[config.mk]
export PLATFORM = ihp-sg13g2
export DESIGN_NAME = ro_sequencer
export DESIGN_NICKNAME = d
export VERILOG_FILES = /design/src/rtl/ro_sequencer.sv
export SDC_FILE = /design/constraint.sdc
export NUM_CORES = 1
export LEC_CHECK = 0
export ABC_AREA = 1
export BUFFER_PORTS_ARGS = -buffer_cell sg13g2_buf_2
export CAP_MARGIN = 20
export CORE_MARGIN = 17
export CORE_UTILIZATION = 59
export DETAILED_ROUTE_END_ITERATION = 10
export GPL_TIMING_DRIVEN = 1
export MAX_ROUTING_LAYER = Metal4
export PLACE_DENSITY_LB_ADDON = 0.1
export SYNTH_ARGS = -nofsm -noshare
export SYNTH_HDL_FRONTEND = slang
export SYNTH_SLANG_ARGS = --single-unit
[constraint.sdc]
create_clock -name clk -period 1.5 [get_ports clk]
set_input_delay 0.375 -clock clk [delete_from_list [all_inputs] [get_ports clk]]
set_output_delay 0.375 -clock clk [all_outputs]
set_load 0.005 [all_outputs]
[src/rtl/ro_sequencer.sv]
// -----------------------------------------------------------------------------
// ro_sequencer
//
// Sequences one ring-oscillator (RO) sampling run:
//   1. The selected ROs warm up.
//   2. The ROs run while the 64-bit RO buffer shift register refills.
//   3. The eight buffer bytes are read out over a valid/ready byte stream,
//      most significant byte (out_sel = 7) first.
// In continuous mode, the fill/readout phases repeat until abort.
//
// Ports
//   clk            single clock; all state changes on its rising edge
//   rst_n          asynchronous active-low reset
//   start          requests a run; only looked at while idle
//   abort          returns to idle on the next edge from any state
//   continuous     latched at start; 1 = repeat fill/readout until abort
//   ro_mask[1:0]   latched at start; bit0 -> ro_activate_1, bit1 -> ro_activate_2
//   ro_byte[7:0]   buffer byte selected by out_sel
//   data_ready     consumer accepts data_out
//   ro_activate_1  registered enable for RO 1
//   ro_activate_2  registered enable for RO 2
//   out_sel[2:0]   registered byte select into the RO buffer
//   data_out[7:0]  byte stream data
//   data_valid     byte stream valid
//   busy           high whenever the sequencer is not idle
//   done           one-cycle pulse at the end of a non-continuous run
//   err            one-cycle pulse when start arrives with an empty mask
// -----------------------------------------------------------------------------
module ro_sequencer #(
    parameter int WARMUP_CYCLES = 16,
    parameter int FILL_CYCLES   = 64
) (
    input  logic       clk,
    input  logic       rst_n,
    input  logic       start,
    input  logic       abort,
    input  logic       continuous,
    input  logic [1:0] ro_mask,
    input  logic [7:0] ro_byte,
    input  logic       data_ready,
    output logic       ro_activate_1,
    output logic       ro_activate_2,
    output logic [2:0] out_sel,
    output logic [7:0] data_out,
    output logic       data_valid,
    output logic       busy,
    output logic       done,
    output logic       err
);

    // Terminal counts: the counter runs 0..N-1, so a phase lasts exactly N cycles.
    localparam logic [7:0] WARMUP_LAST = 8'(WARMUP_CYCLES - 1);
    localparam logic [7:0] FILL_LAST   = 8'(FILL_CYCLES - 1);

    typedef enum logic [2:0] {
        ST_IDLE   = 3'd0,
        ST_WARMUP = 3'd1,
        ST_FILL   = 3'd2,
        ST_SEL    = 3'd3,
        ST_SETTLE = 3'd4,
        ST_VALID  = 3'd5,
        ST_DONE   = 3'd6
    } state_t;

    state_t     state_r;
    state_t     state_s;
    logic [7:0] cnt_r;
    logic [7:0] cnt_s;
    logic [2:0] idx_r;
    logic [2:0] idx_s;
    logic       cont_r;
    logic       cont_s;

    logic       ro1_s;
    logic       ro2_s;
    logic [2:0] out_sel_s;
    logic [7:0] data_out_s;
    logic       data_valid_s;
    logic       busy_s;
    logic       done_s;
    logic       err_s;

    // State, counters and every output are registered here from their next values.
    always_ff @(posedge clk or negedge rst_n) begin
        if (!rst_n) begin
            state_r       <= ST_IDLE;
            cnt_r         <= 8'd0;
            idx_r         <= 3'd0;
            cont_r        <= 1'b0;
            ro_activate_1 <= 1'b0;
            ro_activate_2 <= 1'b0;
            out_sel       <= 3'd0;
            data_out      <= 8'h00;
            data_valid    <= 1'b0;
            busy          <= 1'b0;
            done          <= 1'b0;
            err           <= 1'b0;
        end else begin
            state_r       <= state_s;
            cnt_r         <= cnt_s;
            idx_r         <= idx_s;
            cont_r        <= cont_s;
            ro_activate_1 <= ro1_s;
            ro_activate_2 <= ro2_s;
            out_sel       <= out_sel_s;
            data_out      <= data_out_s;
            data_valid    <= data_valid_s;
            busy          <= busy_s;
            done          <= done_s;
            err           <= err_s;
        end
    end

    // Next-state and next-output decode; abort overrides every state.
    always_comb begin
        state_s      = state_r;
        cnt_s        = cnt_r;
        idx_s        = idx_r;
        cont_s       = cont_r;
        ro1_s        = ro_activate_1;
        ro2_s        = ro_activate_2;
        out_sel_s    = out_sel;
        data_out_s   = data_out;
        data_valid_s = data_valid;
        done_s       = 1'b0;
        err_s        = 1'b0;

        if (abort) begin
            // Abort also swallows a coincident start in IDLE, so no err pulse.
            state_s      = ST_IDLE;
            cnt_s        = 8'd0;
            idx_s        = 3'd0;
            ro1_s        = 1'b0;
            ro2_s        = 1'b0;
            out_sel_s    = 3'd0;
            data_valid_s = 1'b0;
        end else begin
            case (state_r)
                ST_IDLE: begin
                    ro1_s        = 1'b0;
                    ro2_s        = 1'b0;
                    data_valid_s = 1'b0;
                    if (start) begin
                        if (ro_mask != 2'b00) begin
                            // The RO enable registers double as the latched mask.
                            state_s = ST_WARMUP;
                            cnt_s   = 8'd0;
                            idx_s   = 3'd0;
                            cont_s  = continuous;
                            ro1_s   = ro_mask[0];
                            ro2_s   = ro_mask[1];
                        end else begin
                            err_s = 1'b1;
                        end
                    end else begin
                        state_s = ST_IDLE;
                    end
                end

                ST_WARMUP: begin
                    if (cnt_r == WARMUP_LAST) begin
                        state_s = ST_FILL;
                        cnt_s   = 8'd0;
                    end else begin
                        cnt_s = cnt_r + 8'd1;
                    end
                end

                ST_FILL: begin
                    if (cnt_r == FILL_LAST) begin
                        // Readout always starts at the top byte of the buffer.
                        state_s   = ST_SEL;
                        cnt_s     = 8'd0;
                        idx_s     = 3'd7;
                        out_sel_s = 3'd7;
                    end else begin
                        cnt_s = cnt_r + 8'd1;
                    end
                end

                ST_SEL: begin
                    state_s = ST_SETTLE;
                end

                ST_SETTLE: begin
                    // The buffer output has had two cycles to follow out_sel.
                    state_s      = ST_VALID;
                    data_out_s   = ro_byte;
                    data_valid_s = 1'b1;
                end

                ST_VALID: begin
                    if (data_ready) begin
                        data_valid_s = 1'b0;
                        if (idx_r != 3'd0) begin
                            state_s   = ST_SEL;
                            idx_s     = idx_r - 3'd1;
                            out_sel_s = idx_r - 3'd1;
                        end else if (cont_r) begin
                            // ROs stay enabled while the buffer refills.
                            state_s = ST_FILL;
                            cnt_s   = 8'd0;
                        end else begin
                            state_s = ST_DONE;
                            done_s  = 1'b1;
                            ro1_s   = 1'b0;
                            ro2_s   = 1'b0;
                        end
                    end else begin
                        state_s = ST_VALID;
                    end
                end

                ST_DONE: begin
                    state_s = ST_IDLE;
                    ro1_s   = 1'b0;
                    ro2_s   = 1'b0;
                end

                default: begin
                    state_s      = ST_IDLE;
                    cnt_s        = 8'd0;
                    idx_s        = 3'd0;
                    ro1_s        = 1'b0;
                    ro2_s        = 1'b0;
                    out_sel_s    = 3'd0;
                    data_valid_s = 1'b0;
                end
            endcase
        end

        busy_s = (state_s != ST_IDLE);
    end

endmodule

* Word level (Yosys, flattened, before mapping)
Index checks and enable logic that the tools add are counted.
Word-level totals: flip-flop bits (word level) 32, output and inout bits 17, word-level logic and storage cells 102
Operators by class: add/sub/neg operators 2, equal/unequal tests 21, muxes and demuxes 50, bitwise gates (word level) 1, reduce and logical (&&, ||, !) cells 16
Operators by type and width (count):
- 8-bit 2-to-1 mux | 8
- 3-bit 2-to-1 mux | 15
- 8-bit case mux with 5 select lines | 1
- 3-bit != test (second input constant) | 8
- 1-bit 2-to-1 mux | 20
- 3-bit case mux with 6 select lines | 1
- 3-bit case mux with 4 select lines | 1
- 4-bit AND reduction | 3
- 6-bit AND reduction | 2
- 4-bit OR reduction | 3
- 2-bit by 1-bit != test with 1-bit output (second input constant) | 5
- 3-bit == test (second input constant) | 3
- 1-bit case mux with 3 select lines | 3
- 3-bit case mux with 3 select lines | 1
- 8-bit by 1-bit adder with 8-bit output (second input constant) | 1
- 8-bit by 4-bit == test with 1-bit output (second input constant) | 1
- 8-bit by 6-bit == test with 1-bit output (second input constant) | 1
- 3-bit by 2-bit == test with 1-bit output (second input constant) | 2
- 3-bit nonzero test | 2
- 5-bit OR reduction | 1
- 2-bit AND reduction | 2
- 3-bit by 1-bit == test with 1-bit output (second input constant) | 1
- 3-bit logical NOT | 1
- 3-bit OR reduction | 1
- 3 further kinds | 3

* Longest topological paths before layout
Gate-level depths: netlist of the first run.
depth after elaboration 6, gate-level depth with buffers 9, mapped depth without buffers 9

* Worst setup path before layout of the first run
Ideal clock, no wire load.
path type input to register, start point input abort, end point register out_sel[0], library setup time 0.121 ns, arrival 0.980 ns, data required time 1.379 ns, setup slack 0.398 ns, stages on the path 8, cells stage by stage nor2_1 -> inv_1 -> nor2_2 -> inv_1 -> a21o_1 -> nand3_1 -> nand2_1 -> nand2_1
Between the ends: word-level cells in the longest chain between the ends 2
Ends and longest elaborated chain:
- from (decl) | line 36 | input logic abort,
- 3-bit != test (no line) or 2-bit by 1-bit != test with 1-bit output (tied branches)
- 4-bit AND reduction (no line)
- to (signal assigned) | line 105 | out_sel <= out_sel_s;
- to (decl) | line 43 | output logic [2:0] out_sel,
Parallel ways exist; a longest one is shown, timed or not. A chain may end at the register's enable or synchronous reset.

* Worst setup path in the final report of the first run
start point register state_r[1], end point register idx_r[2]
Between the ends: word-level cells in the longest chain between the ends 4
Ends and longest elaborated chain:
- from (decl) | line 65 | state_t state_r;
- from (signal assigned) | line 99 | state_r <= state_s;
- 3-bit == test, or another cell as far along | line 138 | case (state_r)
- 4-bit OR reduction (no line)
- 2-bit by 1-bit != test with 1-bit output (no line) or 3-bit case mux with 4 select lines (tied branches)
- 6-bit AND reduction (no line) or 3-bit 2-to-1 mux (tied branches)
- to (signal assigned) | line 101 | idx_r <= idx_s;
- to (decl) | line 69 | logic [2:0] idx_r;
Parallel ways exist; a longest one is shown, timed or not.

==> flow_summary.ini, run 1 <==
[finish]
layout.nets = 251
n_antenna_cell = 0
final_cells = 233
fin_area_mm2 = 0.003358
drive_above_1_share_pct = 19.74
syn2layout_area_growth_pct = 15.69
fill_cells = 238
final_cell_mix = nand2_1, dfrbpq_1, buf_2, inv_1, nor2_1
layout_commonest_cell = nand2_1

[critical_path]
reg2reg_to = idx_r[2]
path_max_fanout = 6
cp_num_buf_inv = 3
crit_chain = inv_1 -> nor3_1 -> inv_1 -> nor2_1 -> inv_1 -> o21ai_1 -> nand4_1 -> nand2_1
cp_common_cell = inv_1
path_class = reg2reg
start_kind = flip-flop
slowest_stage = dfrbpq_1
worstPathArrival_ps = 1340
max_stage_delay_ps = 250
ff2ff_path_depth = 8
r2r_slack_ps = 260
crit_path_end_kind = flip-flop
worstPathRequired_ps = 1590
worstReg2RegStart = state_r[1]
cpLargestDelayFamily = simple AND/OR/NAND/NOR gates

[place]
port_buffers = 32
dpl_cell_area_mm2 = 0.003228
gp_congestion = 0.5558
dp.cells = 224
dp_hpwl_um = 4013

[drt]
drt-pass1-iter-count = 4
viasPerCell = 5.906
wl_metal4_um = 185
remaining_drc_errors = 0
dr_wl_metal3_um = 2185
drt-initial-drc-count = 161
vias = 1376
wl_um = 5039
metal2_length_um = 2668
wl_per_cell_um = 21.63
ant_nets = 0

[global_route]
grt_max_degree = 9
grt_pass1_wl_um = 8287
antenna_found_initial = 0
gr-total-overflow = 0
first_global_vias = 1364
grt_usage_pct = 9.940

[floorplanning]
die_h_um = 104.1
die_w_um = 104.1
ios = 33
coreArea_mm2 = 0.004736
start_util_pct = 61.30
dieArea_mm2 = 0.01085
nWellTaps = 0
rows = 18

[sta]
finalCritPeriodShare_pct = 82.93
maxSlewHeadroom_pct = 89.30
hold_ws_ps = 285.6
tightest_slew_ps = 268.2
drv_fanout = 0
hold_viol = 0
finalSetupViolCount = 0
period_needed_ps = 1244
timing.fmax_ghz = 0.8039
rsz0062_at_grt = false
finalMaxSlewViolations = 0
setup_tns_ps = 0
fin_worst_skew_ps = 3.747

[yosys]
synth_comb_area_leader = simple AND/OR/NAND/NOR gates
yosysUniqueCellTypes = 22
ys_warn_count = 1
synth_xor_area_share_pct = 2.000
muxShareOfSynthArea_pct = 5.000
syn_nets = 203
avgSynthCellArea_um2 = 15.52
synth_compound_gate_area_share_pct = 8.249
seq_area_frac_synth_pct = 54.00
synth-seq-cells = 32
synth_ff_type = dfrbpq_1
synthCells = 187
synth-simple-area-share_pct = 25.56
synth_area_mm2 = 0.002903

[clock_network]
cts_buffers = 9
insertion_delay_ps = 220
cts.sinks = 32
clkTransAtPathRegs_ps = 40
h-tree-depth = 3
cts_root_buffer = buf_4
ctsHoldBuffers = 0
cts_tree = done
postCtsSetupBuffers = 0
cts_buffer_depth = 2
cts_resized = 0

[pwr]
total_leakage_power_nw = 102.3
ir_worst_vdd_uv = 4431
power_density_mw_per_mm2 = 538.3
power_mw = 1.808

[min_path]
hp-class = reg2reg
hold_end = out_sel[0]
min_path_cells = 2
hp-start = out_sel[0]

[job]
drv_cap = 0

[outcome]
status = finished clean
[kinds of logic after synthesis]
| logic type | count (synthesis) |
|---|---|
| AND/OR/NAND/NOR | 91 |
| flip-flops | 32 |
| buffers and inverters | 27 |
| AO/OA/AOI/OAI | 25 |
| multiplexers | 8 |
| XOR/XNOR | 4 |
[worst max-delay path by stage]
stage	depth (start not counted)	startpoint	end
floorplan	8	abort	out_sel[0]
global placement	8	abort	out_sel[2]
detailed placement	9	abort	out_sel[1]
CTS	8	state_r[1]	out_sel[2]
global route	8	state_r[1]	out_sel[0]
finish	8	state_r[1]	idx_r[2]
[worst reg2reg max path, stage delays in order (launching register included)]
cell and delay (ps):
dfrbpq_1 250, inv_1 60, nor3_1 130, inv_1 80
nor2_1 150, inv_1 140, o21ai_1 70, nand4_1 170
nand2_1 70
[report_power, final]
group	internal, mW	switching (mW)
logic	0.0633	0.0892
clock network	0.219	0.182
registers	1.23	0.0247
total	1.51	0.296
[registers in the layout, indices dropped and copies added, names as in the netlist]
signal / count
err: 1
busy: 1
ro_activate_1: 1
done: 1
data_valid: 1
out_sel: 3
cont_r: 1
ro_activate_2: 1
data_out: 8
cnt_r: 8
state_r: 3
idx_r: 3
[routing by layer]
metal	vias up	track usage (%)	share of wire (%)
Metal1	721	-	-
Metal2	603	18.97	53
Metal3	52	10.58	43
Metal4	0	0.04539	3.7
Metal5	-	-	0
[final cells by class]
| type | count | area [µm²] | share of cell area, % |
|---|---|---|---|
| clock buffer | 9 | 130.6 | 3.890 |
| sequential | 32 | 1568 | 46.68 |
| timing repair buffer | 38 | 333.9 | 9.941 |
| multi-input combinational | 128 | 1185 | 35.28 |
| inverter | 26 | 141.5 | 4.214 |
[cells in the mapped netlist, drive strengths merged, types with 3 or more instances]
cell | number | area (µm²)
nand2 | 44 | 330.2
a21o | 3 | 38.10
nor3 | 5 | 52.62
a21oi | 7 | 63.50
nor2 | 22 | 163.3
xnor2 | 4 | 58.06
inv | 26 | 141.5
nand3 | 8 | 72.58
mux2 | 8 | 145.2
nand2b | 3 | 27.22
o21ai | 14 | 127.0
nand4 | 5 | 54.43
dfrbpq | 32 | 1568
[per-stage QoR]
stage	worst slack, ps	util [%]
floorplan	398.4	-
global placement	227.6	68.16
detailed placement	181.0	68.16
CTS	276.7	70.92
global route	92.39	70.92
finish	256.1	70.92
Power figures use the tool's default switching activity.
==> inputs of run 2 (changes only) <==
--- a/config.mk
+++ b/config.mk
@@ -9,7 +9,7 @@
 export BUFFER_PORTS_ARGS = -buffer_cell sg13g2_buf_2
 export CAP_MARGIN = 20
 export CORE_MARGIN = 17
-export CORE_UTILIZATION = 59
+export CORE_UTILIZATION = 55
 export DETAILED_ROUTE_END_ITERATION = 10
 export GPL_TIMING_DRIVEN = 1
 export MAX_ROUTING_LAYER = Metal4
==> constraint.sdc (replaced) <==
create_clock -name clk -period 1.2 [get_ports clk]
set_input_delay 0.3 -clock clk [delete_from_list [all_inputs] [get_ports clk]]
set_output_delay 0.3 -clock clk [all_outputs]
set_load 0.005 [all_outputs]
==> run 2 against run 1 <==
Register-to-register slack lost 160 ps. Clock-buffer cell count is the same. Sequential cell count is the same. Clock power grew 26%. Design area grew 5.1%. Maximum frequency grew 13%. Wire length grew 5.0%. Clock skew shrank 0.76 ps. Die area grew 4.9%. Global-route usage shrank 0.33 points. Total power grew 26%. Hold slack lost 24 ps. Critical path type unchanged. Critical endpoint is now out_sel[1]. Largest power group unchanged.
==> flow_summary.ini, run 2 (synthesis gave the netlist of run 1 again) <==
[global_route]
gr-total-overflow = 0
first_global_vias = 1475
grt_max_degree = 9
grt_usage_pct = 9.610
antenna_found_initial = 0
grt_pass1_wl_um = 8301

[finish]
final_cells = 250
syn2layout_area_growth_pct = 21.56
layout_commonest_cell = nand2_1
layout.nets = 268
reg_top3 = cnt_r: 8 flops, data_out: 8 flops
n_antenna_cell = 0
final_cell_mix = nand2_1, buf_2, dfrbpq_1, inv_1, buf_1
multi_input_area_mm2 = 0.001210
drive_above_1_share_pct = 22.40
fin_area_mm2 = 0.003529
fill_cells = 240
seqCellArea_mm2 = 0.001568

[critical_path]
crit_chain = buf_2 -> nor2_2 -> inv_1 -> nor2_2 -> inv_1 -> a21o_1 -> nand3_1 -> nand2_1 -> nand2_1
worstPathArrival_ps = 1200
slowest_stage = dfrbpq_1
worstPathRequired_ps = 1300
crit_path_end_kind = flip-flop
path_class = reg2reg
max_stage_delay_ps = 180
start_kind = flip-flop
cpLargestDelayFamily = simple AND/OR/NAND/NOR gates
r2r_slack_ps = 100
cp_num_buf_inv = 3
path_max_fanout = 5

[job]
drv_cap = 0

[sta]
drv_fanout = 0
maxSlewHeadroom_pct = 90.55
setup_tns_ps = 0
fin_worst_skew_ps = 2.985
finalMaxSlewViolations = 0
hold_ws_ps = 261.4
timing.fmax_ghz = 0.9055
finalSetupViolCount = 0
tightest_slew_ps = 236.8
finalCritPeriodShare_pct = 92.03
period_needed_ps = 1104
hold_viol = 0

[clock_network]
cts_buffers = 9
cts_buffer_depth = 2
clkTransAtPathRegs_ps = 40
insertion_delay_ps = 220
cts_root_buffer = buf_4
cts_tree = done
cts.sinks = 32
h-tree-depth = 3

[pwr]
power_density_mw_per_mm2 = 644.3
total_leakage_power_nw = 103.7
ir_worst_vdd_uv = 2838

[drt]
vias = 1421
wl_um = 5293
drt-pass1-iter-count = 4
viasPerCell = 5.684
remaining_drc_errors = 0
wl_per_cell_um = 21.17
drt-initial-drc-count = 175
ant_nets = 0

[floorplanning]
die_h_um = 106.7
dieArea_mm2 = 0.01137
rows = 18
coreArea_mm2 = 0.004899
ios = 33
nWellTaps = 0
die_w_um = 106.7
start_util_pct = 59.26

[outcome]
status = finished clean

[place]
dp.cells = 235
gp_congestion = 0.6544
dpl_cell_area_mm2 = 0.003324
port_buffers = 32
dp_hpwl_um = 4122

[min_path]
hp-class = in2reg
==> run 2: cell types whose count changed in the layout (fill, tap and decap cells not counted), sizes merged <==
cell  previous run  this run
buf             47        64
==> run 2: final cells by class <==
| cell class | count | share of cell area [%] |
|---|---|---|
| clock buffers | 9 | 3.702 |
| multi-input cells | 128 | 34.29 |
| inverters | 26 | 4.062 |
| repair buffers | 55 | 13.52 |
| flip-flops and latches | 32 | 44.42 |
==> run 2: routing by layer <==
metal   GRT usage, %  routed length [µm]  vias to the layer above
Metal5             -                   0                        -
Metal2         16.49                2528                      607
Metal3         11.16                2353                       56
Metal1             -                   -                      758
Metal4        0.6891                 410                        0
==> run 2: repair_timing <==
item                                   in CTS  in global routing
endpoints found under the hold margin       0                  0
hold buffers                                0                  0
resized for setup                           0                  9
setup buffers                               0                  6
setup endpoints to repair                   0                 14
==> run 2: tightest hold or removal path, cell delays in order <==
cell	delay, ps
buf_2	60
inv_1	30
o21ai_1	50
==> run 2: where the power goes <==
part	switching, mW	internal, mW
clock	0.231	0.273
sequential	0.0273	1.54
combinational	0.116	0.0886
==> run 2: metrics by stage <==
step / setup slack [ps] / utilization (%) / total power [mW]
detailed placement: -50.77 / 67.85 / 1.774
finish: 95.64 / 72.04 / 2.274
global placement: 55.23 / 67.85 / 1.767
floorplan: 173.4 / - / 1.678
global route: -22.07 / 72.04 / 2.359
CTS: 18.27 / 70.52 / 2.283
==> run 2: worst paths after layout <==
check / from / endpoint / cells after the start
min in group asynchronous: rst_n / state_r[2] / 1
setup reg to reg: state_r[1] / out_sel[1] / 9
hold reg to reg: ro_activate_2 / ro_activate_2 / 2
hold / removal: ro_mask[1] / ro_activate_2 / 3
setup / recovery: state_r[1] / out_sel[1] / 9
max in group asynchronous: rst_n / cnt_r[3] / 2
==> inputs of run 3 (changes only) <==
--- a/config.mk
+++ b/config.mk
@@ -5,11 +5,10 @@
 export SDC_FILE = /design/constraint.sdc
 export NUM_CORES = 1
 export LEC_CHECK = 0
-export ABC_AREA = 1
 export BUFFER_PORTS_ARGS = -buffer_cell sg13g2_buf_2
 export CAP_MARGIN = 20
 export CORE_MARGIN = 17
-export CORE_UTILIZATION = 55
+export CORE_UTILIZATION = 40
 export DETAILED_ROUTE_END_ITERATION = 10
 export GPL_TIMING_DRIVEN = 1
 export MAX_ROUTING_LAYER = Metal4
==> run 3 against run 2 <==
Synthesized cell count down 10%. Clock power increased by 2%. Total power decreased by 0.25%. Setup slack lost 10 ps. Hold slack worse by 9.2 ps. Largest power group unchanged. Utilization decreased by 23 points. Non-clock buffer count fell by 1. Sequential share of layout area increased by 0.43 points. Global-route usage down 1.7 points. Cell count is 9.6% lower. Critical path type unchanged.
==> flow_summary.ini, run 3 <==
[outcome]
status = finished clean

[yosys]
synth-seq-cells = 32
syn_nets = 184
yosys-top-cells-count = dfrbpq_1, o21ai_1, a21oi_1
synth_ff_type = dfrbpq_1
synth.top_cell.area_share_pct = 53.14
yosysUniqueCellTypes = 30
ys_warn_count = 1
seq_area_frac_synth_pct = 53.14
synthCells = 168
yosysMostFrequentCell = dfrbpq_1
synth_largest_area_cell = dfrbpq_1
synth_area_mm2 = 0.002950
avgSynthCellArea_um2 = 17.56
yosys-top-cells-area = dfrbpq_1, mux2_1, o21ai_1, a21o_1, a21oi_1

[sta]
timing.fmax_ghz = 0.8971
finalMaxSlewViolations = 0
finalCritPeriodShare_pct = 92.90
finalSetupViolCount = 0
hold_viol = 0
tightest_slew_ps = 229.1
drv_fanout = 0
maxSlewHeadroom_pct = 90.86
hold_ws_ps = 252.2
setup_tns_ps = 0
fin_worst_skew_ps = 2.293
period_needed_ps = 1115

[critical_path]
ff2ff_path_depth = 6
crit_path_start = cnt_r[2]
cp_num_cells = 6
slowest_stage = dfrbpq_1
endpoint = out_sel[2]
crit_chain = and4_1 -> nand4_1 -> a22oi_1 -> buf_2 -> and3_1 -> a21o_1
reg2reg_to = out_sel[2]
crit_path_end_kind = flip-flop
cpLargestDelayFamily = simple AND/OR/NAND/NOR gates
worstPathRequired_ps = 1300
r2r_slack_ps = 90
path_class = reg2reg
worstPathArrival_ps = 1220
cp_num_buf_inv = 1
max_stage_delay_ps = 220
worstReg2RegStart = cnt_r[2]
path_max_fanout = 5
start_kind = flip-flop

[drt]
dr_wl_metal3_um = 2230
ant_nets = 0
remaining_drc_errors = 0
drt-pass1-iter-count = 4
viasPerCell = 6.305
metal2_length_um = 2952
wl_metal4_um = 246
wl_um = 5429
wl_per_cell_um = 24.02
drt-initial-drc-count = 147
top_layer = Metal4
vias = 1425

[clock_network]
cts_tree = done
h-tree-depth = 3
cts_buffer_depth = 2
cts_buffers = 9
clkTransAtPathRegs_ps = 40
cts_root_buffer = buf_4
insertion_delay_ps = 220
cts.sinks = 32

[finish]
n_antenna_cell = 0
drive_above_1_share_pct = 23.45
final_cell_mix = buf_2, dfrbpq_1, buf_1, o21ai_1, a21oi_1
syn2layout_area_growth_pct = 18.76
layout.nets = 244
reg_top3 = cnt_r: 8 flops, data_out: 8 flops
fill_cells = 428
layout_commonest_cell = buf_2
fin_util_pct = 49.31

[floorplanning]
start_util_pct = 41.52
ios = 33
die_w_um = 119.9
die_h_um = 119.9
rows = 22
nWellTaps = 0
dieArea_mm2 = 0.01437
coreArea_mm2 = 0.007105

[global_route]
antenna_found_initial = 0
first_global_vias = 1469
gr-total-overflow = 0
grt_max_degree = 9
grt_pass1_wl_um = 8870
grt_usage_pct = 7.895

[job]
drv_cap = 0

[pwr]
ir_worst_vdd_uv = 3623
power_mw = 2.268
total_leakage_power_nw = 239.6
power_density_mw_per_mm2 = 647.4

[place]
port_buffers = 32
dp_hpwl_um = 4181
gp_congestion = 0.5733

[min_path]
hp-class = in2reg
## run 3: cell count changes after synthesis, moves of 6 or more
cell      delta
nand2_1     -29
a21o_1       +7
inv_1       -16
nor2_1      -13
a21oi_1      +6
nand2b_1     +6
## run 3: worst register-to-register path, delay by kind of cell, from the launching register on
kind | cells | stage delay (ps)
AOI/OAI and AO/OA | 2 | 190
buffers and inverters | 1 | 110
and+or+nand+nor | 3 | 470
DFF | 1 | 220
## run 3: per-layer routing
metal	track usage, %	up-vias
Metal1	-	735
Metal2	15.02	633
Metal3	8.253	57
Metal4	0.2984	0
Metal5	-	-
## run 3: report_power, final
| group | switching, mW | internal [mW] |
|---|---|---|
| logic | 0.100 | 0.0900 |
| clock network | 0.242 | 0.273 |
| registers | 0.0315 | 1.53 |
## run 3: area by class of cell
type / count / area, µm² / share of cell area [%]
multi-input cells: 121 / 1272 / 36.30
clock buffers: 9 / 130.6 / 3.729
flip-flops and latches: 32 / 1571 / 44.85
repair buffers: 54 / 475.4 / 13.57
inverters: 10 / 54.43 / 1.554
## run 3: repair_timing
| action | in CTS | in global routing |
|---|---|---|
| endpoints found under the setup margin | 0 | 8 |
| setup buffers | 0 | 5 |
| hold buffers | 0 | 0 |
| resized for setup | 0 | 4 |
## run 3: worst min-delay path by stage
| stage | startpoint | cells past startpoint | endpoint |
|---|---|---|---|
| after CTS | ro_mask[1] | 3 | ro_activate_2 |
| after detailed placement | ro_activate_2 | 2 | ro_activate_2 |
| after global routing | ro_mask[1] | 3 | ro_activate_2 |
| after floorplan | ro_activate_1 | 2 | ro_activate_1 |
| final | ro_mask[1] | 3 | ro_activate_2 |
| after global placement | ro_activate_1 | 2 | ro_activate_1 |
## run 3: metrics by stage
step           std cells  area [µm²]  setup slack (ps)
3_3_place_gp         212        3324             44.96
2_1_floorplan        168        2950             60.73
4_1_cts              221        3455             24.16
6_report             226        3504             85.24
3_5_place_dp         212        3324             22.31
5_1_grt              226        3504            -4.335
## run 3: kinds of logic after synthesis
family,Yosys count,share of synthesized area (%)
buf+inv,15,3.875
flops,32,53.14
mux,9,5.535
simple gates,63,19.74
xor+xnor,3,1.476
compound gates,46,16.23
